This design was run with modified .lib files in place of the original ASAP7 PDK's. Gate delays, capacitances and power were changed (see the excerpt below), so these are not the results of the original ASAP7. The PDK's .lef, .gds and wire RC files are unchanged.

[config.mk]
export PLATFORM = asap7
export DESIGN_NAME = serial_add_ctrl_flat
export DESIGN_NICKNAME = d
export VERILOG_FILES = /design/src/rtl/serial_add_pkg.sv /design/src/rtl/serial_add_ctrl_if.sv /design/src/rtl/serial_add_ctrl_fa.sv /design/src/rtl/serial_add_ctrl.sv /design/src/flat_wrapper.sv
export SDC_FILE = /design/constraint.sdc
export NUM_CORES = 1
export LEC_CHECK = 0
export BUFFER_PORTS_ARGS = -buffer_cell BUFx2_ASAP7_75t_R
export CAP_MARGIN = 5
export CELL_PAD_IN_SITES_DETAIL_PLACEMENT = 0
export CELL_PAD_IN_SITES_GLOBAL_PLACEMENT = 1
export CORE_MARGIN = 0.5
export CORE_UTILIZATION = 45
export CORNER = WC
export CTS_BUF_LIST = BUFx4_ASAP7_75t_R
export CTS_CLUSTER_DIAMETER = 25
export DETAILED_ROUTE_END_ITERATION = 7
export PLACE_DENSITY = 0.85
export SLEW_MARGIN = 40
export SYNTH_ARGS = -nofsm -noshare
export SYNTH_HDL_FRONTEND = slang
export SYNTH_SLANG_ARGS = --single-unit
export WC_NLDM_LIB_FILES = /design/modified/asap7sc7p5t_AO_RVT_SS_nldm_211120.lib /design/modified/asap7sc7p5t_INVBUF_RVT_SS_nldm_220122.lib /design/modified/asap7sc7p5t_OA_RVT_SS_nldm_211120.lib /design/modified/asap7sc7p5t_SIMPLE_RVT_SS_nldm_211120.lib /design/modified/asap7sc7p5t_SEQ_RVT_SS_nldm_220123.lib
[constraint.sdc]
# times in ps, capacitances in fF
create_clock -name clk -period 670 [get_ports clk]
set_input_delay 0 -clock clk [delete_from_list [all_inputs] [get_ports clk]]
set_output_delay 0 -clock clk [all_outputs]
set_load 1 [all_outputs]
[src/rtl/serial_add_pkg.sv]
// ============================================================================
// Module : serial_add_pkg
// Brief  : Shared state encoding and default width for the bit-serial adder.
// Rev    : 1.0
// ============================================================================
`default_nettype none

package serial_add_pkg;

  typedef enum logic [1:0] {
    IDLE = 2'd0,
    RUN  = 2'd1,
    DONE = 2'd2
  } sa_state_t;

  localparam int SA_DEFAULT_WIDTH = 8;

endpackage

`default_nettype wire

[src/rtl/serial_add_ctrl_if.sv]
// ============================================================================
// Module : serial_add_ctrl_if
// Brief  : Operand/result valid-ready bundle for serial_add_ctrl.
// Rev    : 1.0
// ============================================================================
`default_nettype none

interface serial_add_ctrl_if
  import serial_add_pkg::*;
#(
  parameter int WIDTH = SA_DEFAULT_WIDTH
);
  logic             in_valid;
  logic             in_ready;
  logic [WIDTH-1:0] a;
  logic [WIDTH-1:0] b;
  logic             cin;
  logic             out_valid;
  logic             out_ready;
  logic [WIDTH-1:0] sum;
  logic             cout;
  logic             ovf;
  logic             busy;

  modport slave (
    input  in_valid, a, b, cin, out_ready,
    output in_ready, out_valid, sum, cout, ovf, busy
  );

  modport master (
    output in_valid, a, b, cin, out_ready,
    input  in_ready, out_valid, sum, cout, ovf, busy
  );
endinterface

`default_nettype wire

[src/rtl/serial_add_ctrl_fa.sv]
// ============================================================================
// Module : fa
// Brief  : Single-bit full adder shared by the serial adder datapath.
// Rev    : 1.0
// ============================================================================
`default_nettype none

module fa (
  input  wire logic a_i,
  input  wire logic b_i,
  input  wire logic c_i,
  output logic      s_o,
  output logic      co_o
);
  assign s_o  = a_i ^ b_i ^ c_i;
  assign co_o = (a_i & b_i) | (c_i & (a_i ^ b_i));
endmodule

`default_nettype wire

[src/rtl/serial_add_ctrl.sv]
// ============================================================================
// Module : serial_add_ctrl
// Brief  : Bit-serial adder, LSB first, one full adder time-shared over WIDTH clocks.
// Rev    : 1.0
// ============================================================================
`default_nettype none

module serial_add_ctrl
  import serial_add_pkg::*;
#(
  parameter int WIDTH = SA_DEFAULT_WIDTH
) (
  input  wire logic          clk,
  input  wire logic          rst,
  serial_add_ctrl_if.slave   bus
);
  localparam int CW = $clog2(WIDTH) + 1;

  sa_state_t        state_q, state_d;
  logic [WIDTH-1:0] a_sh_q, a_sh_d;
  logic [WIDTH-1:0] b_sh_q, b_sh_d;
  logic [WIDTH-1:0] sum_sh_q, sum_sh_d;
  logic [WIDTH-1:0] sum_q, sum_d;
  logic [CW-1:0]    cnt_q, cnt_d;
  logic             carry_q, carry_d;
  logic             cout_q, cout_d;
  logic             ovf_q, ovf_d;

  logic             fa_s;
  logic             fa_cy;
  logic [WIDTH-1:0] sum_sh_next;
  logic             unused_sum_sh_lsb;

  fa u_fa (
    .a_i  (a_sh_q[0]),
    .b_i  (b_sh_q[0]),
    .c_i  (carry_q),
    .s_o  (fa_s),
    .co_o (fa_cy)
  );

  // The oldest partial-sum bit is shifted out on the final cycle, so bit 0 is never read.
  assign unused_sum_sh_lsb = sum_sh_q[0];

  generate
    if (WIDTH == 1) begin : g_w1
      assign sum_sh_next = fa_s;
    end else begin : g_wn
      assign sum_sh_next = {fa_s, sum_sh_q[WIDTH-1:1]};
    end
  endgenerate

  always_ff @(posedge clk or posedge rst) begin
    if (rst) begin
      state_q  <= IDLE;
      a_sh_q   <= '0;
      b_sh_q   <= '0;
      sum_sh_q <= '0;
      sum_q    <= '0;
      cnt_q    <= '0;
      carry_q  <= 1'b0;
      cout_q   <= 1'b0;
      ovf_q    <= 1'b0;
    end else begin
      state_q  <= state_d;
      a_sh_q   <= a_sh_d;
      b_sh_q   <= b_sh_d;
      sum_sh_q <= sum_sh_d;
      sum_q    <= sum_d;
      cnt_q    <= cnt_d;
      carry_q  <= carry_d;
      cout_q   <= cout_d;
      ovf_q    <= ovf_d;
    end
  end

  always_comb begin
    state_d  = state_q;
    a_sh_d   = a_sh_q;
    b_sh_d   = b_sh_q;
    sum_sh_d = sum_sh_q;
    sum_d    = sum_q;
    cnt_d    = cnt_q;
    carry_d  = carry_q;
    cout_d   = cout_q;
    ovf_d    = ovf_q;
    case (state_q)
      IDLE: begin
        if (bus.in_valid) begin
          a_sh_d   = bus.a;
          b_sh_d   = bus.b;
          carry_d  = bus.cin;
          cnt_d    = '0;
          sum_sh_d = '0;
          state_d  = RUN;
        end
      end
      RUN: begin
        sum_sh_d = sum_sh_next;
        carry_d  = fa_cy;
        a_sh_d   = a_sh_q >> 1;
        b_sh_d   = b_sh_q >> 1;
        cnt_d    = cnt_q + CW'(1);
        // carry_q here is the carry into the MSB, so xor with its carry out gives signed overflow.
        if (cnt_q == CW'(WIDTH - 1)) begin
          ovf_d   = carry_q ^ fa_cy;
          cout_d  = fa_cy;
          sum_d   = sum_sh_next;
          state_d = DONE;
        end
      end
      DONE: begin
        if (bus.out_ready) begin
          state_d = IDLE;
        end
      end
      default: state_d = IDLE;
    endcase
  end

  assign bus.in_ready  = (state_q == IDLE) && !rst;
  assign bus.out_valid = (state_q == DONE);
  assign bus.busy      = (state_q != IDLE);
  assign bus.sum       = sum_q;
  assign bus.cout      = cout_q;
  assign bus.ovf       = ovf_q;
endmodule

`default_nettype wire

[src/flat_wrapper.sv]
// flat-port wrapper written by rule: the top's interface ports become plain ports
module serial_add_ctrl_flat import serial_add_pkg::*;
#(
  parameter int WIDTH = SA_DEFAULT_WIDTH
)
  (clk, rst, bus_in_valid, bus_a, bus_b, bus_cin, bus_out_ready, bus_in_ready, bus_out_valid, bus_sum, bus_cout, bus_ovf, bus_busy);
  serial_add_ctrl_if #(.WIDTH(WIDTH)) bus_i ();
  input  wire logic clk;
  input  wire logic rst;
  input wire logic [$bits(bus_i.in_valid)-1:0] bus_in_valid;
  input wire logic [$bits(bus_i.a)-1:0] bus_a;
  input wire logic [$bits(bus_i.b)-1:0] bus_b;
  input wire logic [$bits(bus_i.cin)-1:0] bus_cin;
  input wire logic [$bits(bus_i.out_ready)-1:0] bus_out_ready;
  output wire logic [$bits(bus_i.in_ready)-1:0] bus_in_ready;
  output wire logic [$bits(bus_i.out_valid)-1:0] bus_out_valid;
  output wire logic [$bits(bus_i.sum)-1:0] bus_sum;
  output wire logic [$bits(bus_i.cout)-1:0] bus_cout;
  output wire logic [$bits(bus_i.ovf)-1:0] bus_ovf;
  output wire logic [$bits(bus_i.busy)-1:0] bus_busy;
  assign bus_i.in_valid = bus_in_valid;
  assign bus_i.a = bus_a;
  assign bus_i.b = bus_b;
  assign bus_i.cin = bus_cin;
  assign bus_i.out_ready = bus_out_ready;
  assign bus_in_ready = bus_i.in_ready;
  assign bus_out_valid = bus_i.out_valid;
  assign bus_sum = bus_i.sum;
  assign bus_cout = bus_i.cout;
  assign bus_ovf = bus_i.ovf;
  assign bus_busy = bus_i.busy;
  serial_add_ctrl #(.WIDTH(WIDTH)) u_core (.clk(clk), .rst(rst), .bus(bus_i));
endmodule
[asap7_excerpts/config.mk]
# Some lines of asap7/config.mk
# A value set with ?= is a default, which the design's own settings replace.
export DONT_USE_CELLS          = *x1p*_ASAP7* *xp*_ASAP7*
export DONT_USE_CELLS          += SDF* ICG*
export IO_PLACER_H             ?= M4
export IO_PLACER_V             ?= M5
export PLACE_DENSITY ?= 0.60
export MIN_ROUTING_LAYER       ?= M2
export MIN_CLK_ROUTING_LAYER   ?= M4
export MAX_ROUTING_LAYER       ?= M7
[asap7_excerpts/tech.lef]
# Some lines of asap7/lef/asap7_tech_1x_201209.lef
LAYER M2
  TYPE ROUTING ;
  DIRECTION HORIZONTAL ;
  WIDTH 0.018 ;
  PITCH 0.045 0.036 ;
END M2
LAYER M3
  TYPE ROUTING ;
  DIRECTION VERTICAL ;
  PITCH 0.036 ;
  WIDTH 0.018 ;
END M3
LAYER M4
  TYPE ROUTING ;
  DIRECTION HORIZONTAL ;
  PITCH 0.048 ;
  WIDTH 0.024 ;
END M4
LAYER M5
  TYPE ROUTING ;
  DIRECTION VERTICAL ;
  PITCH 0.048 ;
  WIDTH 0.024 ;
END M5
LAYER M6
  TYPE ROUTING ;
  DIRECTION HORIZONTAL ;
  PITCH 0.064 ;
  WIDTH 0.032 ;
END M6
LAYER M7
  TYPE ROUTING ;
  DIRECTION VERTICAL ;
  PITCH 0.064 ;
  WIDTH 0.032 ;
  TYPE ROUTING ;
  DIRECTION VERTICAL ;
END M7
# Some lines of asap7/lef/asap7sc7p5t_28_R_1x_220121a.lef
SITE asap7sc7p5t
  CLASS CORE ;
  SIZE 0.054 BY 0.270 ;
END asap7sc7p5t
[asap7_excerpts/setRC.tcl]
# Some lines of asap7/setRC.tcl
# Resistance in kohm and capacitance in fF, per um of wire. Final timing uses extracted values instead.
set_layer_rc -layer M2 -resistance 4.62311E-02 -capacitance 1.84542E-01
set_layer_rc -layer M3 -resistance 3.63251E-02 -capacitance 1.53955E-01
set_layer_rc -layer M4 -resistance 2.03083E-02 -capacitance 1.89434E-01
set_layer_rc -layer M5 -resistance 1.93005E-02 -capacitance 1.71593E-01
set_layer_rc -layer M6 -resistance 1.18619E-02 -capacitance 1.76146E-01
set_layer_rc -layer M7 -resistance 1.25311E-02 -capacitance 1.47030E-01
set_wire_rc -signal -resistance 3.23151E-02 -capacitance 1.73323E-01
set_wire_rc -clock -resistance 5.13971E-02 -capacitance 1.44549E-01
[asap7_excerpts/modified/cells.lib]
/* modified .lib (not the original values) */
/* An excerpt, not the whole library; the values are the modified ones that the flow read. It holds,
   for a selection of cell families, the type with the most total area after synthesis of run 1.
   Some cells of the worst setup path after layout of run 1 are included. Delay tables are given for
   some arcs of that path, cut to the rows and columns near its slews and loads. Of an arc's
   conditions, only those that set its delay on the path are kept. Further tables are examples, with
   their first few index points only. Units and nominal conditions, the same in each file, are given
   once. Other cells, attributes and tables are omitted. */
/* /design/modified/asap7sc7p5t_AO_RVT_SS_nldm_211120.lib (modified) */
library (asap7sc7p5t_AO_RVT_SS_nldm_211120) {
  delay_model : table_lookup;
  capacitive_load_unit (1,ff);
  leakage_power_unit : "1pW";
  time_unit : "1ps";
  voltage_unit : "1V";
  nom_voltage : 0.63;
  lu_table_template (delay_template_7x7_x1) {
    variable_1 : input_net_transition;
    variable_2 : total_output_net_capacitance;
  }
  power_lut_template (power_template_7x7_x1) {
    variable_1 : input_transition_time;
    variable_2 : total_output_net_capacitance;
  }
  cell (AO221x2_ASAP7_75t_R) {
    area : 0.16038;
    pin (Y) {
      direction : output;
      function : "(A1 * A2) + (B1 * B2) + (C)";
      max_capacitance : 92.16;
      timing () {
        related_pin : "C";
        timing_sense : positive_unate;
        timing_type : combinational;
        when : "(A1 * !A2 * !B1 * !B2)";
        cell_rise (delay_template_7x7_x1) {
          index_1 ("80, 160");
          index_2 ("1.44, 2.88, 5.76");
          values ( \
            "40.719, 45.0404, 52.5246", \
            "53.5046, 58.1342, 65.8083" \
          );
        }
      }
    }
    pin (A1) {
      direction : input;
      capacitance : 0.593624;
      rise_capacitance : 0.587946;
      fall_capacitance : 0.593624;
    }
    pin (A2) {
      direction : input;
      capacitance : 0.550217;
      rise_capacitance : 0.549275;
      fall_capacitance : 0.550217;
    }
    pin (B1) {
      direction : input;
      capacitance : 0.657648;
      rise_capacitance : 0.657243;
      fall_capacitance : 0.657648;
    }
    pin (B2) {
      direction : input;
      capacitance : 0.6128;
      rise_capacitance : 0.6128;
      fall_capacitance : 0.607645;
    }
    pin (C) {
      direction : input;
      capacitance : 0.609024;
      rise_capacitance : 0.603701;
      fall_capacitance : 0.609024;
    }
  }
  cell (AOI21x1_ASAP7_75t_R) {
    area : 0.11664;
    leakage_power () {
      value : 1374.67;
    }
    pin (Y) {
      direction : output;
      function : "(!A1 * !B) + (!A2 * !B)";
      max_capacitance : 23.04;
      internal_power () {
        related_pin : "B";
        when : "(!A1 * !A2)";
        rise_power (power_template_7x7_x1) {
          index_1 ("5, 10");
          index_2 ("0.36, 0.72, 1.44");
          values ( \
            "0.214698, 0.217327, 0.219884", \
            "0.210998, 0.212392, 0.216011" \
          );
        }
      }
    }
    pin (A1) {
      direction : input;
      capacitance : 1.40005;
      rise_capacitance : 1.3883;
      fall_capacitance : 1.40005;
    }
    pin (A2) {
      direction : input;
      capacitance : 1.20408;
      rise_capacitance : 1.20408;
      fall_capacitance : 1.20102;
    }
    pin (B) {
      direction : input;
      capacitance : 1.45024;
      rise_capacitance : 1.45024;
      fall_capacitance : 1.44737;
    }
  }
}
/* /design/modified/asap7sc7p5t_INVBUF_RVT_SS_nldm_220122.lib (modified) */
library (asap7sc7p5t_INVBUF_RVT_SS_nldm_211120) {
  lu_table_template (delay_template_7x7_x1) {
    variable_1 : input_net_transition;
    variable_2 : total_output_net_capacitance;
  }
  cell (BUFx6f_ASAP7_75t_R) {
    area : 0.1458;
    leakage_power () {
      value : 2772.28;
    }
    pin (Y) {
      direction : output;
      function : "A";
      max_capacitance : 184.32;
      timing () {
        related_pin : "A";
        timing_sense : positive_unate;
        timing_type : combinational;
        cell_rise (delay_template_7x7_x1) {
          index_1 ("5, 10");
          index_2 ("2.88, 5.76, 11.52");
          values ( \
            "13.1414, 15.5656, 19.8668", \
            "14.3587, 16.8241, 21.0893" \
          );
        }
      }
    }
    pin (A) {
      direction : input;
      capacitance : 1.45501;
      rise_capacitance : 1.45501;
      fall_capacitance : 1.45343;
    }
  }
  cell (INVx1_ASAP7_75t_R) {
    area : 0.04374;
    leakage_power () {
      value : 424.295;
    }
    pin (Y) {
      direction : output;
      function : "!A";
      max_capacitance : 46.08;
      timing () {
        related_pin : "A";
        timing_sense : negative_unate;
        timing_type : combinational;
        cell_rise (delay_template_7x7_x1) {
          index_1 ("80, 160, 320");
          index_2 ("2.88, 5.76, 11.52");
          values ( \
            "36.4445, 51.4931, 78.3458", \
            "49.1397, 70.2412, 100.627", \
            "65.413, 95.1336, 137.517" \
          );
        }
      }
    }
    pin (A) {
      direction : input;
      capacitance : 0.601917;
      rise_capacitance : 0.601917;
      fall_capacitance : 0.601236;
    }
  }
}
/* /design/modified/asap7sc7p5t_OA_RVT_SS_nldm_211120.lib (modified) */
library (asap7sc7p5t_OA_RVT_SS_nldm_211120) {
  lu_table_template (delay_template_7x7_x1) {
    variable_1 : input_net_transition;
    variable_2 : total_output_net_capacitance;
  }
  power_lut_template (power_template_7x7_x1) {
    variable_1 : input_transition_time;
    variable_2 : total_output_net_capacitance;
  }
  cell (OA211x2_ASAP7_75t_R) {
    area : 0.11664;
    leakage_power () {
      value : 1459.07;
    }
    pin (Y) {
      direction : output;
      function : "(A1 * B * C) + (A2 * B * C)";
      max_capacitance : 92.16;
      timing () {
        related_pin : "A1";
        timing_sense : positive_unate;
        timing_type : combinational;
        cell_rise (delay_template_7x7_x1) {
          index_1 ("5, 10");
          index_2 ("1.44, 2.88, 5.76");
          values ( \
            "20.052, 23.51, 29.2983", \
            "20.7873, 24.2368, 30.0322" \
          );
        }
      }
      internal_power () {
        related_pin : "C";
        when : "(!A1 * A2 * B)";
        rise_power (power_template_7x7_x1) {
          index_1 ("5, 10");
          index_2 ("1.44, 2.88, 5.76");
          values ( \
            "0.164393, 0.168701, 0.174826", \
            "0.16362, 0.16794, 0.174122" \
          );
        }
      }
    }
    pin (A1) {
      direction : input;
      capacitance : 0.515871;
      rise_capacitance : 0.513062;
      fall_capacitance : 0.515871;
    }
    pin (A2) {
      direction : input;
      capacitance : 0.548799;
      rise_capacitance : 0.548799;
      fall_capacitance : 0.548286;
    }
    pin (B) {
      direction : input;
      capacitance : 0.416034;
      rise_capacitance : 0.416034;
      fall_capacitance : 0.410326;
    }
    pin (C) {
      direction : input;
      capacitance : 0.427678;
      rise_capacitance : 0.427678;
      fall_capacitance : 0.419827;
    }
  }
}
/* /design/modified/asap7sc7p5t_SIMPLE_RVT_SS_nldm_211120.lib (modified) */
library (asap7sc7p5t_SIMPLE_RVT_SS_nldm_211120) {
  lu_table_template (delay_template_7x7_x1) {
    variable_1 : input_net_transition;
    variable_2 : total_output_net_capacitance;
  }
  cell (AND2x2_ASAP7_75t_R) {
    area : 0.08748;
    leakage_power () {
      value : 1219.57;
    }
    pin (Y) {
      direction : output;
      function : "(A * B)";
      max_capacitance : 92.16;
      timing () {
        related_pin : "A";
        timing_sense : positive_unate;
        timing_type : combinational;
        cell_rise (delay_template_7x7_x1) {
          index_1 ("20, 40, 80");
          index_2 ("11.52, 23.04");
          values ( \
            "35.4707, 55.1306", \
            "38.0665, 57.7265", \
            "42.3023, 61.9575" \
          );
        }
      }
    }
    pin (A) {
      direction : input;
      capacitance : 0.60412;
      rise_capacitance : 0.60412;
      fall_capacitance : 0.590158;
    }
    pin (B) {
      direction : input;
      capacitance : 0.662024;
      rise_capacitance : 0.661349;
      fall_capacitance : 0.662024;
    }
  }
  cell (FAx1_ASAP7_75t_R) {
    area : 0.20412;
    leakage_power () {
      value : 1896.89;
    }
    pin (CON) {
      direction : output;
      function : "(!A * !B) + (!A * !CI) + (!B * !CI)";
      max_capacitance : 46.08;
      timing () {
        related_pin : "A";
        timing_sense : negative_unate;
        timing_type : combinational;
        cell_rise (delay_template_7x7_x1) {
          index_1 ("5, 10");
          index_2 ("0.72, 1.44");
          values ( \
            "20.6071, 27.1995", \
            "21.8108, 28.4234" \
          );
        }
      }
    }
    pin (SN) {
      direction : output;
      function : "(A * B * !CI) + (A * !B * CI) + (!A * B * CI) + (!A * !B * !CI)";
      max_capacitance : 46.08;
    }
    pin (A) {
      direction : input;
      capacitance : 2.05133;
      rise_capacitance : 2.05133;
      fall_capacitance : 2.04731;
    }
    pin (B) {
      direction : input;
      capacitance : 2.24452;
      rise_capacitance : 2.24328;
      fall_capacitance : 2.24452;
    }
    pin (CI) {
      direction : input;
      capacitance : 1.70324;
      rise_capacitance : 1.69763;
      fall_capacitance : 1.70324;
    }
  }
  cell (NAND2x1_ASAP7_75t_R) {
    area : 0.08748;
    leakage_power () {
      value : 724.129;
    }
    pin (Y) {
      direction : output;
      function : "(!A) + (!B)";
      max_capacitance : 46.08;
      timing () {
        related_pin : "A";
        timing_sense : negative_unate;
        timing_type : combinational;
        cell_rise (delay_template_7x7_x1) {
          index_1 ("5, 10");
          index_2 ("0.72, 1.44, 2.88");
          values ( \
            "9.81253, 12.9239, 19.0157", \
            "10.8904, 14.0285, 20.1455" \
          );
        }
      }
    }
    pin (A) {
      direction : input;
      capacitance : 1.25786;
      rise_capacitance : 1.25786;
      fall_capacitance : 1.21369;
    }
    pin (B) {
      direction : input;
      capacitance : 1.25724;
      rise_capacitance : 1.25712;
      fall_capacitance : 1.25724;
    }
  }
  cell (NOR2x1_ASAP7_75t_R) {
    area : 0.08748;
    leakage_power () {
      value : 500.436;
    }
    pin (Y) {
      direction : output;
      function : "(!A * !B)";
      max_capacitance : 46.08;
      timing () {
        related_pin : "A";
        timing_sense : negative_unate;
        timing_type : combinational;
        cell_rise (delay_template_7x7_x1) {
          index_1 ("5, 10, 20");
          index_2 ("0.72, 1.44, 2.88");
          values ( \
            "12.8291, 17.1072, 25.57", \
            "14.3307, 18.6405, 27.1381", \
            "16.93, 21.2721, 29.8213" \
          );
        }
      }
    }
    pin (A) {
      direction : input;
      capacitance : 0.874391;
      rise_capacitance : 0.849176;
      fall_capacitance : 0.874391;
    }
    pin (B) {
      direction : input;
      capacitance : 0.888758;
      rise_capacitance : 0.888758;
      fall_capacitance : 0.887156;
    }
  }
  cell (OR3x1_ASAP7_75t_R) {
    area : 0.08748;
    leakage_power () {
      value : 444.644;
    }
    pin (Y) {
      direction : output;
      function : "(A) + (B) + (C)";
      max_capacitance : 46.08;
      timing () {
        related_pin : "A";
        timing_sense : positive_unate;
        timing_type : combinational;
        cell_rise (delay_template_7x7_x1) {
          index_1 ("5, 10");
          index_2 ("0.72, 1.44");
          values ( \
            "12.128, 15.2005", \
            "13.2275, 16.315" \
          );
        }
      }
    }
    pin (A) {
      direction : input;
      capacitance : 0.7359;
      rise_capacitance : 0.7359;
      fall_capacitance : 0.734908;
    }
    pin (B) {
      direction : input;
      capacitance : 0.68461;
      rise_capacitance : 0.675774;
      fall_capacitance : 0.68461;
    }
    pin (C) {
      direction : input;
      capacitance : 0.685308;
      rise_capacitance : 0.673337;
      fall_capacitance : 0.685308;
    }
  }
  cell (TIEHIx1_ASAP7_75t_R) {
    area : 0.04374;
    leakage_power () {
      value : 0.485264;
    }
    pin (H) {
      direction : output;
      function : "1";
    }
  }
  cell (XOR2x2_ASAP7_75t_R) {
    area : 0.16038;
    leakage_power () {
      value : 1744.51;
    }
    pin (Y) {
      direction : output;
      function : "(A * !B) + (!A * B)";
      max_capacitance : 92.16;
      timing () {
        related_pin : "A";
        timing_sense : positive_unate;
        timing_type : combinational;
        when : "!B";
        cell_rise (delay_template_7x7_x1) {
          index_1 ("5, 10");
          index_2 ("1.44, 2.88, 5.76");
          values ( \
            "21.7057, 25.7177, 32.6303", \
            "22.6628, 26.6662, 33.5739" \
          );
        }
      }
    }
    pin (A) {
      direction : input;
      capacitance : 0.813365;
      rise_capacitance : 0.752167;
      fall_capacitance : 0.813365;
    }
    pin (B) {
      direction : input;
      capacitance : 0.86511;
      rise_capacitance : 0.86511;
      fall_capacitance : 0.857426;
    }
  }
}
/* /design/modified/asap7sc7p5t_SEQ_RVT_SS_nldm_220123.lib (modified) */
library (asap7sc7p5t_SEQ_RVT_SS_nldm_220123) {
  lu_table_template (delay_template_7x7) {
    variable_1 : input_net_transition;
    variable_2 : total_output_net_capacitance;
  }
  power_lut_template (passive_power_template_7x1) {
    variable_1 : input_transition_time;
  }
  cell (DFFASRHQNx1_ASAP7_75t_R) {
    area : 0.37908;
    leakage_power () {
      value : 2642.9;
    }
    pin (QN) {
      direction : output;
      function : "IQN";
      max_capacitance : 46.08;
      timing () {
        related_pin : "CLK";
        timing_sense : non_unate;
        timing_type : rising_edge;
        cell_fall (delay_template_7x7) {
          index_1 ("10, 20, 40");
          index_2 ("2.88, 5.76, 11.52");
          values ( \
            "75.0825, 89.6631, 112.881", \
            "77.6974, 92.2844, 115.489", \
            "82.6064, 97.1834, 120.412" \
          );
        }
      }
    }
    pin (CLK) {
      direction : input;
      capacitance : 0.429642;
      rise_capacitance : 0.429642;
      fall_capacitance : 0.429062;
      internal_power () {
        when : "(!D * !RESETN * !SETN * !QN)";
        rise_power (passive_power_template_7x1) {
          index_1 ("5, 10");
          values ( \
            "0.297175, 0.294974" \
          );
        }
      }
    }
    pin (D) {
      direction : input;
      capacitance : 0.522533;
      rise_capacitance : 0.522533;
      fall_capacitance : 0.516476;
    }
    pin (RESETN) {
      direction : input;
      capacitance : 0.696985;
      rise_capacitance : 0.696985;
      fall_capacitance : 0.694055;
    }
    pin (SETN) {
      direction : input;
      capacitance : 1.01615;
      rise_capacitance : 1.01615;
      fall_capacitance : 1.01564;
    }
    ff (IQN,IQNN) {
      clear : "!SETN";
      clocked_on : "CLK";
      next_state : "!D";
      preset : "!RESETN";
    }
  }
}
Results with the modified .lib:
The excerpt's cells in the synthesized netlist of run 1
Cells by type
  DFFASRHQNx1: number 40, area 15.163 µm²
  AOI21x1: number 24, area 2.799 µm²
  OA211x2: number 15, area 1.750 µm²
  INVx1: number 34, area 1.487 µm²
  OR3x1: number 16, area 1.400 µm²
  AND2x2: number 12, area 1.050 µm²
  BUFx6f: number 4, area 0.583 µm²
  NOR2x1: number 6, area 0.525 µm²
  NAND2x1: number 3, area 0.262 µm²
  FAx1: number 1, area 0.204 µm²
  AO221x2: number 1, area 0.160 µm²
  XOR2x2: number 1, area 0.160 µm²
  TIEHIx1: number 1, area 0.044 µm²
  types not in the excerpt (12): number 35, area 3.718 µm²
  all cells: number 193, area 29.306 µm²

Slew, load and delay along the final worst setup path of run 1
Extracted parasitics: loads include the wires, and delays are computed at the effective capacitance, not at the whole load.
Launch
  path kind: register to register
  launch clock arrival: 50.2 ps
Arc by arc
  DFFASRHQNx1: arc CLK to QN, edges rise to fall, wire delay to the input 0.0 ps, input transition 21.5 ps, fanout 9, output load 8.29 fF, arc delay 102.1 ps, output arrival 152.3 ps
  INVx1: arc A to Y, edges fall to rise, wire delay to the input 1.1 ps, input transition 82.6 ps, fanout 5, output load 4.52 fF, arc delay 45.4 ps, output arrival 198.8 ps
  AND2x2: arc A to Y, edges rise to rise, wire delay to the input 0.1 ps, input transition 60.9 ps, fanout 17, output load 12.37 fF, arc delay 40.9 ps, output arrival 239.9 ps
  AND4x1: arc C to Y, edges rise to rise, wire delay to the input 0.4 ps, input transition 53.4 ps, fanout 11, output load 13.61 fF, arc delay 72.3 ps, output arrival 312.5 ps
  AO221x2: arc C to Y, edges rise to rise, wire delay to the input 0.5 ps, input transition 113.6 ps, fanout 1, output load 0.59 fF, arc delay 43.5 ps, output arrival 356.5 ps
At the end point
  data arrival time: 356.5 ps
  required time: 698.7 ps
  slack: 342.2 ps

Results with the modified .lib:
==> flow_summary.yaml, run 1 <==
logic_synthesis:
  synth_cells: 193
  ys_warn_count: 1
  yosys.area_share.simple: 0.128
  synth_top_area_cell: "DFFASRHQNx1"
  yosys.area.top_type_share: 0.517
  synth-seq-cells: 40
  yosys.area_share.xor_xnor: 0.00547
  synth_cell_type_count: 25
  synthAdderAreaFrac: 0.00697
  synth-main-ff-cell: "DFFASRHQNx1"
  synth_area_leaders: "DFFASRHQNx1 52%, AOI21x1 9.6%, OA211x2 6.0%"
  synth_compound_area_frac: 0.248
  synth_sequential_area_ratio: 0.517
  yosysMostFrequentCell: "DFFASRHQNx1"
  synth_comb_area_leader: "compound AO/OA/AOI/OAI gates"
  synthArstFlopShare: 1.00
  synth_commonest_cells: "40 x DFFASRHQNx1, 34 x INVx1, 24 x AOI21x1, 16 x OR3x1, 15 x OA211x2"
  netlist_area_sq_um: 29.3
  synth.avg_cell_area_sq_um: 0.152
cts:
  path_clk_slew_ps: 22
  cts_tree: "built"
  clockBufferDepth: 2
  cts_max_level: 2
  numCtsBuffers: 5
  cts.sinks: 40
  cts_setup_buffers: 0
  clkLatencyLatePin_ps: 51
  cts-root-buf: "BUFx4"
layout:
  fin_cells: 357
  syn_to_final_growth_pct: 27.8
  final_core_util: 0.598
  multiInputGateArea_sq_um: 11.4
  fill_cells: 343
  n_antenna_cell: 0
  nNetsFinal: 320
  register_area_sq_um: 15.2
  drive_above_1_share: 0.385
routing:
  drt-initial-drc-count: 39
  wirelength_um: 483
  vias: 2017
  wl_per_cell_um: 1.35
  dr.pass1.iters: 3
  route.detailed.drc: 0
  viasPerCell: 5.65
  ant_nets: 0
worst_setup_path:
  cp.required_ps: 699
  worst-path-buf-inv: 1
  slowest_stage: "DFFASRHQNx1"
  cpPeakStageDelay_ps: 102
  cp_cell_sequence: "INVx1 -> AND2x2 -> AND4x1 -> AO221x2"
  critPathMaxFanout: 17
  start_kind: "flop"
  path_delay_family: "simple AND/OR/NAND/NOR gates"
  end_kind: "flop"
  crit_type: "reg2reg"
  arrival_ps: 357
grt:
  grt_first_pass_wirelength_um: 816
  grt_pass1_vias: 1990
  grt_max_degree: 41
  grt-ovfl-total: 0
  globalRouteTotalUtil: 0.0800
placed_design:
  port-buffer-count: 33
  placedCellCount: 314
  hpwl_um: 319
  gp_congestion: 0.523
flow_run:
  maxCapViolations: 0
sta:
  worstMarginPinSlew_ps: 184
  final_hold_viol_count: 6
  setup_tns_ps: 0
  slew_headroom: 0.425
  fmax_mhz: 3050
  holdWs_ps: -6.81
  period_needed_ps: 328
  slew_viol_final: 0
  setup_viol: 0
  finalCritPeriodShare: 0.489
  rsz0062_at_grt: "no"
  fin_skew_ps: 3.16
power:
  p_leak_nw: 186
  power_density_mw_per_mm2: 9080
  finalPower_uw: 340
  max-vdd-ir-drop_uv: 2280
floorplanning:
  core_sq_um: 62.6
  initial_utilization: 0.468
  dieArea_sq_um: 82.2
  die_y_um: 9.07
  die_x_um: 9.07
  io_pins: 34
  rows: 29
status:
  status: "complete, but fails checks"
  violations: "negative hold slack"
hold_path:
  hp-class: "in2async"
## per-stage QoR
stage,instance area (sq um),setup WS [ps]
6_report,37.4,342
2_1_floorplan,31.0,420
5_1_grt,37.4,331
3_3_place_gp,34.0,285
4_1_cts,37.4,341
3_5_place_dp,34.2,343
## final cells by class
class                           count  area share
Clock buffer                        5      0.0136
Clock inverter                      3     0.00467
Inverter                           35      0.0421
Multi-Input combinational cell    106       0.304
Sequential cell                    40       0.405
Tap cell                           58      0.0452
Tie cell                           40      0.0467
Timing Repair Buffer               70       0.139
## power by group
group          internal (mW)  total (mW)  switching, mW
Sequential             0.132       0.160         0.0287
Clock                 0.0116      0.0293         0.0177
Combinational         0.0767       0.150         0.0735
## placed cells by master (no fill, tap or decap)
master,instances
AO221x2,1
NAND2x1,3
INVx2,2
BUFx4,5
FAx1,1
AOI21x1,24
AND4x1,1
TIEHIx1,40
OR4x2,2
AO22x1,1
OR3x1,16
XOR2x2,1
DFFASRHQNx1,40
OA21x2,5
NOR2x1,6
OA211x2,15
OAI22x1,7
BUFx6f,1
OAI21x1,4
AO21x1,5
AND3x1,2
INVx1,34
BUFx3,1
BUFx2,68
AND2x2,12
INVx3,2
## worst register-to-register path: cells and delay by family (launching register included)
kind | cells | stage delay (ps)
AO/OA/AOI/OAI | 1 | 44
flip-flops | 1 | 102
buffers and inverters | 1 | 47
AND/OR/NAND/NOR | 2 | 114
## kinds of logic (layout without fill, tap and decap cells)
family	after synthesis	count (layout)
fa+ha+maj	1	1
compound gates	62	62
other cells	1	40
simple gates	42	42
xor+xnor	1	1
buf+inv	46	113
flops	40	40
## what timing repair did
item / 4_1_cts / 5_1_grt
endpoints found under the hold margin: 18 / 40
hold buffers: 34 / 1
resized for setup: 0 / 0
## layer usage
metal / part of all wire / track usage / vias to the layer above / routed length, um
M1: - / - / 810 / -
M2: 0.38 / 0.184 / 1099 / 184
M4: 0.072 / 0.0218 / 19 / 35
M5: 0.021 / 0.0200 / 0 / 10
M6: 0 / 0 / 0 / 0
M7: 0 / 0 / - / 0
M3: 0.52 / 0.165 / 89 / 252
## flip-flops by register name (all words and copies together) (netlist names)
signal           flops
u_core.bus.sum       8
u_core.carry_q       1
u_core.sum_sh_q      7
u_core.b_sh_q        8
u_core.a_sh_q        8
u_core.bus.ovf       1
u_core.bus.cout      1
u_core.cnt_q         4
u_core.state_q       2
## worst paths after layout
kind | startpoint | endpoint | slack (ps) | depth (start not counted)
min in group clk | bus_out_ready | u_core.state_q[1] | 2 | 5
hold / removal | rst | u_core.b_sh_q[7] | -7 | 3
setup reg to reg | u_core.state_q[0] | u_core.cnt_q[3] | 342 | 4
hold reg to reg | u_core.b_sh_q[6] | u_core.b_sh_q[6] | 60 | 1
max in group asynchronous | rst | u_core.cnt_q[3] | 633 | 3
setup / recovery | u_core.state_q[0] | u_core.cnt_q[3] | 342 | 4
(Power assumes the default switching activity.)
==> inputs of run 2 (changes only) <==
--- a/config.mk
+++ b/config.mk
@@ -10,7 +10,7 @@
 export CELL_PAD_IN_SITES_DETAIL_PLACEMENT = 0
 export CELL_PAD_IN_SITES_GLOBAL_PLACEMENT = 1
 export CORE_MARGIN = 0.5
-export CORE_UTILIZATION = 45
+export CORE_UTILIZATION = 43
 export CORNER = WC
 export CTS_BUF_LIST = BUFx4_ASAP7_75t_R
 export CTS_CLUSTER_DIAMETER = 25
==> constraint.sdc (replaced) <==
# times in ps, capacitances in fF
create_clock -name clk -period 272 [get_ports clk]
set_input_delay 0 -clock clk [delete_from_list [all_inputs] [get_ports clk]]
set_output_delay 0 -clock clk [all_outputs]
set_load 1 [all_outputs]
Results with the modified .lib:
==> run 2 against run 1 <==
Net effect: the run now ends clean; routed wire length up 6.8%; non-clock buffer count is 12 higher; global-route usage shrank 0.072 points; worst setup slack worse by 310 ps; sequential power rose by 140%; maximum frequency grew 35%; combinational power grew to 2.6 times the previous value; flip-flop and latch count unchanged; hold slack improved by 6.9 ps; clock power grew to 2.6 times the previous value; die area grew 4.1%; critical endpoint is now u_core.bus.sum[7].
==> flow_summary.yaml, run 2 (same netlist as run 1, synthesis figures left out) <==
cts:
  numCtsBuffers: 5
  cts_hold_buf: 37
  clkLatencyLatePin_ps: 52
  cts-root-buf: "BUFx4"
  path_clk_slew_ps: 24
  clockBufferDepth: 2
  cts_max_level: 2
  post_cts_resized: 0
  cts_tree: "built"
  cts_setup_buffers: 0
  cts.sinks: 40
worst_setup_path:
  slowest_stage: "DFFASRHQNx1"
  path_delay_family: "simple AND/OR/NAND/NOR gates"
  rr_worst_depth: 4
  worst-path-buf-inv: 0
  arrival_ps: 272
  cpPeakStageDelay_ps: 78
  r2r_start: "u_core.cnt_q[2]"
  end_kind: "flop"
  cp.required_ps: 301
  cp_cell_sequence: "OR3x1 -> OR4x2 -> AND2x2 -> AOI21x1"
  critPathMaxFanout: 11
  rrSetupSlack_ps: 29
  reg2reg_to: "u_core.bus.sum[7]"
  start_kind: "flop"
  crit_type: "reg2reg"
routing:
  dr.pass1.iters: 3
  drt-initial-drc-count: 30
  vias: 2167
  routed-wl-m3_um: 277
  viasPerCell: 5.84
  dr_wl_m4_um: 37
  route.detailed.drc: 0
  wl_per_cell_um: 1.39
  ant_nets: 0
  drt-m2-wl_um: 187
  wirelength_um: 516
floorplanning:
  rows: 30
  core_sq_um: 66.5
  dieArea_sq_um: 85.7
  initial_utilization: 0.441
  die_x_um: 9.26
  io_pins: 34
  die_y_um: 9.26
power:
  power_switching_uw: 304
  power_density_mw_per_mm2: 22200
  seqPwrFrac: 0.448
  p_leak_nw: 198
  clockPowerShare: 0.089
  pwr-share-comb: 0.463
  p_sw_frac: 0.355
  p_int_uw: 553
  max-vdd-ir-drop_uv: 4740
layout:
  fin_cells: 371
  layout_commonest_cell: "BUFx2"
  n_antenna_cell: 0
  drive_above_1_share: 0.412
  syn_to_final_growth_pct: 32.0
  nNetsFinal: 332
  layout_common_cells: "76 x BUFx2, 40 x DFFASRHQNx1, 40 x TIEHIx1, 33 x INVx1, 24 x AOI21x1"
grt:
  globalRouteTotalUtil: 0.0793
  grt_first_pass_wirelength_um: 876
  grt_max_degree: 25
  grt-ovfl-total: 0
  grt_pass1_vias: 2073
sta:
  finalCritPeriodShare: 0.892
  rsz0062_at_grt: "no"
  fin_skew_ps: 4.15
  setup_viol: 0
  fmax_mhz: 4120
  setup_slack_ps: 29.5
  period_needed_ps: 243
  setup_tns_ps: 0
  worstMarginPinSlew_ps: 104
  slew_headroom: 0.675
  final_hold_viol_count: 0
  slew_viol_final: 0
placed_design:
  placedCellCount: 326
  port-buffer-count: 33
  dp_slack_ps: 32.5
  gp_congestion: 0.521
  hpwl_um: 356
status:
  status: "completed"
flow_run:
  maxCapViolations: 0
hold_path:
  hp-class: "in2async"
==> run 2: tightest hold or removal path, cell delays in order <==
cell    delay (ps)
BUFx2           15
BUFx2           18
BUFx2           17
INVx2            9
BUFx6f          19
==> run 2: metrics by stage <==
step / hold slack (ps) / instance area [sq um] / power [mW] / utilization
4_1_cts: 0.469 / 38.7 / 0.860 / 0.582
5_1_grt: 0.817 / 38.7 / 0.887 / 0.582
3_5_place_dp: 14.6 / 35.3 / 0.778 / 0.530
3_3_place_gp: 31.8 / 34.8 / 0.771 / 0.524
2_1_floorplan: 10.8 / 31.0 / 0.721 / -
6_report: 0.0675 / 38.7 / 0.858 / 0.582
==> run 2: metal layers <==
| layer | GRT usage | up-vias | share of wire |
|---|---|---|---|
| M3 | 0.167 | 112 | 0.54 |
| M2 | 0.171 | 1201 | 0.36 |
| M4 | 0.0232 | 20 | 0.072 |
| M6 | 0 | 0 | 0 |
| M5 | 0.0261 | 0 | 0.025 |
| M1 | - | 834 | - |
| M7 | 0 | - | 0 |
==> run 2: final cells by class <==
cell class	instances	area, sq um
Fill cell	367	27.8
Sequential cell	40	15.2
Multi-Input combinational cell	106	11.4
Timing Repair Buffer	82	6.36
Tap cell	60	1.75
Tie cell	40	1.75
Inverter	35	1.56
Clock buffer	5	0.510
Clock inverter	3	0.219
==> run 2: power by group through the flow <==
stage          Clock, mW  Combinational, mW  Sequential, mW
2_1_floorplan          0              0.333           0.388
3_3_place_gp           0              0.384           0.387
3_5_place_dp           0              0.390           0.388
4_1_cts           0.0776              0.398           0.384
5_1_grt           0.0818              0.416           0.389
6_report          0.0766              0.397           0.384
==> run 2: worst max path at each step <==
stage	from	to	slack (ps)	cells past startpoint
floorplan	u_core.cnt_q[0]	u_core.bus.sum[7]	22	5
global placement	u_core.cnt_q[2]	u_core.bus.sum[1]	35	4
detailed placement	u_core.cnt_q[2]	u_core.bus.sum[7]	33	4
CTS	u_core.cnt_q[2]	u_core.bus.sum[7]	32	4
global route	u_core.cnt_q[2]	u_core.bus.sum[7]	26	4
finish	u_core.cnt_q[2]	u_core.bus.sum[7]	29	4
==> inputs of run 3 (changes only) <==
--- a/config.mk
+++ b/config.mk
@@ -5,17 +5,19 @@
 export SDC_FILE = /design/constraint.sdc
 export NUM_CORES = 1
 export LEC_CHECK = 0
+export ABC_AREA = 1
 export BUFFER_PORTS_ARGS = -buffer_cell BUFx2_ASAP7_75t_R
 export CAP_MARGIN = 5
 export CELL_PAD_IN_SITES_DETAIL_PLACEMENT = 0
 export CELL_PAD_IN_SITES_GLOBAL_PLACEMENT = 1
 export CORE_MARGIN = 0.5
-export CORE_UTILIZATION = 43
+export CORE_UTILIZATION = 45
 export CORNER = WC
 export CTS_BUF_LIST = BUFx4_ASAP7_75t_R
 export CTS_CLUSTER_DIAMETER = 25
+export CTS_CLUSTER_SIZE = 28
 export DETAILED_ROUTE_END_ITERATION = 7
-export PLACE_DENSITY = 0.85
+export PLACE_DENSITY = 0.84
 export SLEW_MARGIN = 40
 export SYNTH_ARGS = -nofsm -noshare
 export SYNTH_HDL_FRONTEND = slang
==> constraint.sdc (replaced) <==
# times in ps, capacitances in fF
create_clock -name clk -period 253 [get_ports clk]
set_input_delay 0 -clock clk [delete_from_list [all_inputs] [get_ports clk]]
set_output_delay 0 -clock clk [all_outputs]
set_load 1 [all_outputs]
Results with the modified .lib:
==> run 3 against run 2 <==
Net effect: non-clock buffer count is 2 higher; combinational power is 6.3% higher; register-to-register slack hardly changed; first-iteration DRC count is 23% lower; via count is 3.4% lower; critical path depth is 1 lower; clock-buffer cell count stayed put; global-route usage is 0.22 points lower.
==> flow_summary.yaml, run 3 <==
status:
  status: "completed"
cts:
  cts-root-buf: "BUFx4"
  post_cts_resized: 0
  cts_max_level: 2
  cts.sinks: 40
  clockBufferDepth: 2
  cts_tree: "built"
  numCtsBuffers: 5
  path_clk_slew_ps: 23
  clkLatencyLatePin_ps: 51
hold_path:
  hp-class: "in2reg"
  holdCritStartpoint: "bus_a[2]"
  hold-path-cell-count: 6
  min_to: "u_core.a_sh_q[2]"
worst_setup_path:
  rr_worst_depth: 4
  crit_start: "u_core.state_q[0]"
  rrSetupSlack_ps: 30
  critPathMaxFanout: 19
  arrival_ps: 232
  r2r_start: "u_core.state_q[1]"
  reg2reg_to: "u_core.a_sh_q[5]"
  cp.required_ps: 253
  crit_type: "reg2out"
  start_kind: "flop"
  end_kind: "output port"
floorplanning:
  die_x_um: 9.33
  dieArea_sq_um: 87.1
  io_pins: 34
  core_sq_um: 66.9
  rows: 30
  die_y_um: 9.33
  initial_utilization: 0.467
sta:
  rsz0062_at_grt: "no"
  setup_tns_ps: 0
  fin_skew_ps: 3.52
  final_hold_viol_count: 0
  fmax_mhz: 4320
  slew_headroom: 0.616
  slew_viol_final: 0
  worstMarginPinSlew_ps: 123
  setup_viol: 0
  period_needed_ps: 232
  finalCritPeriodShare: 0.916
logic_synthesis:
  synth_cell_type_count: 25
  synth_sequential_area_ratio: 0.485
  synth_top_area_cell: "DFFASRHQNx1"
  synth_commonest_cells: "53 x OAI21x1, 40 x DFFASRHQNx1, 20 x NAND2x1, 19 x INVx1, 17 x OA21x2"
  synth_cells: 192
  yosysMostFrequentCell: "OAI21x1"
  synthArstFlopShare: 1.00
  synth.avg_cell_area_sq_um: 0.163
  synth-main-ff-cell: "DFFASRHQNx1"
  synth-seq-cells: 40
  netlist_area_sq_um: 31.3
  synth_area_leaders: "DFFASRHQNx1 49%, OAI21x1 20%, NAND2x1 5.6%"
  yosys.area.top_type_share: 0.485
  ys_warn_count: 1
placed_design:
  gp_congestion: 0.505
  hpwl_um: 325
  port-buffer-count: 33
routing:
  dr.pass1.iters: 2
  wl_per_cell_um: 1.32
  vias: 2093
  viasPerCell: 5.66
  drt-initial-drc-count: 23
  ant_nets: 0
  routed-wl-m3_um: 235
  drt-m2-wl_um: 202
  dr_wl_m4_um: 32
  wirelength_um: 487
  dr.max_layer_used: "M5"
  route.detailed.drc: 0
layout:
  n_antenna_cell: 0
  nNetsFinal: 331
  layout_commonest_cell: "BUFx2"
  fill_cells: 364
  final_core_util: 0.596
  layout_common_cells: "81 x BUFx2, 53 x OAI21x1, 40 x DFFASRHQNx1, 40 x TIEHIx1, 20 x NAND2x1"
  drive_above_1_share: 0.400
  syn_to_final_growth_pct: 27.6
grt:
  grt_first_pass_wirelength_um: 860
  grt_pass1_vias: 1965
  globalRouteTotalUtil: 0.0771
  grt-ovfl-total: 0
  grt_max_degree: 41
power:
  max-vdd-ir-drop_uv: 6580
  power_density_mw_per_mm2: 22400
  p_leak_nw: 221
flow_run:
  maxCapViolations: 0
[run 3: through the flow]
stage | instance area (sq um) | total power [mW] | instances | setup slack, ps | hold slack [ps]
3_3_place_gp | 36.0 | 0.805 | 319 | 42.1 | 17.2
2_1_floorplan | 33.0 | 0.779 | 231 | 40.2 | 0.390
5_1_grt | 39.9 | 0.926 | 370 | 13.7 | 4.86
6_report | 39.9 | 0.893 | 370 | 21.3 | 5.96
3_5_place_dp | 36.0 | 0.809 | 319 | 38.4 | 17.4
4_1_cts | 39.9 | 0.899 | 370 | 17.7 | 4.66
[run 3: kinds of logic after synthesis]
kind of cell	count (synthesis)	share of synthesized area
buffers and inverters	36	0.0961
flip-flops	40	0.485
XOR/XNOR	2	0.0103
AO/OA/AOI/OAI	81	0.303
AND/OR/NAND/NOR	31	0.0979
adder cells (fa/ha/maj)	1	0.00653
other	1	0.00140
[run 3: worst max-delay path by stage]
stage,end,slack [ps],cells after the start
final,bus_out_valid,21,3
after global routing,bus_in_ready,14,3
after CTS,bus_in_ready,18,3
after detailed placement,u_core.a_sh_q[0],38,4
after global placement,u_core.a_sh_q[2],42,4
after floorplan,u_core.sum_sh_q[7],40,3
[run 3: worst max-delay path: stages (launching register included)]
cell and delay [ps]:
DFFASRHQNx1 72, BUFx2 57, AND2x2 29, BUFx2 18
[run 3: what timing repair did]
item	CTS	global route
endpoints found under the setup margin	0	0
hold buffers	43	0
setup buffers	0	0
hold endpoints to repair	58	0
[run 3: cell type report]
class                           instances  area, sq um  area share
Multi-Input combinational cell        115         13.0       0.327
Sequential cell                        40         15.2       0.380
Inverter                               23         1.25      0.0314
Tie cell                               40         1.75      0.0439
Tap cell                               60         1.75      0.0439
Timing Repair Buffer                   84         6.20       0.155
Clock buffer                            5        0.510      0.0128
Clock inverter                          3        0.219     0.00548
[run 3: power by group]
part | switching (mW) | internal, mW
sequential | 0.0629 | 0.328
clock | 0.0494 | 0.0318
combinational | 0.228 | 0.194
[run 3: layer usage]
metal / vias to the layer above / global-route usage
M1: 824 / -
M2: 1152 / 0.194
M3: 92 / 0.139
M4: 25 / 0.0230
M5: 0 / 0.0259
M6: 0 / 0
M7: - / 0
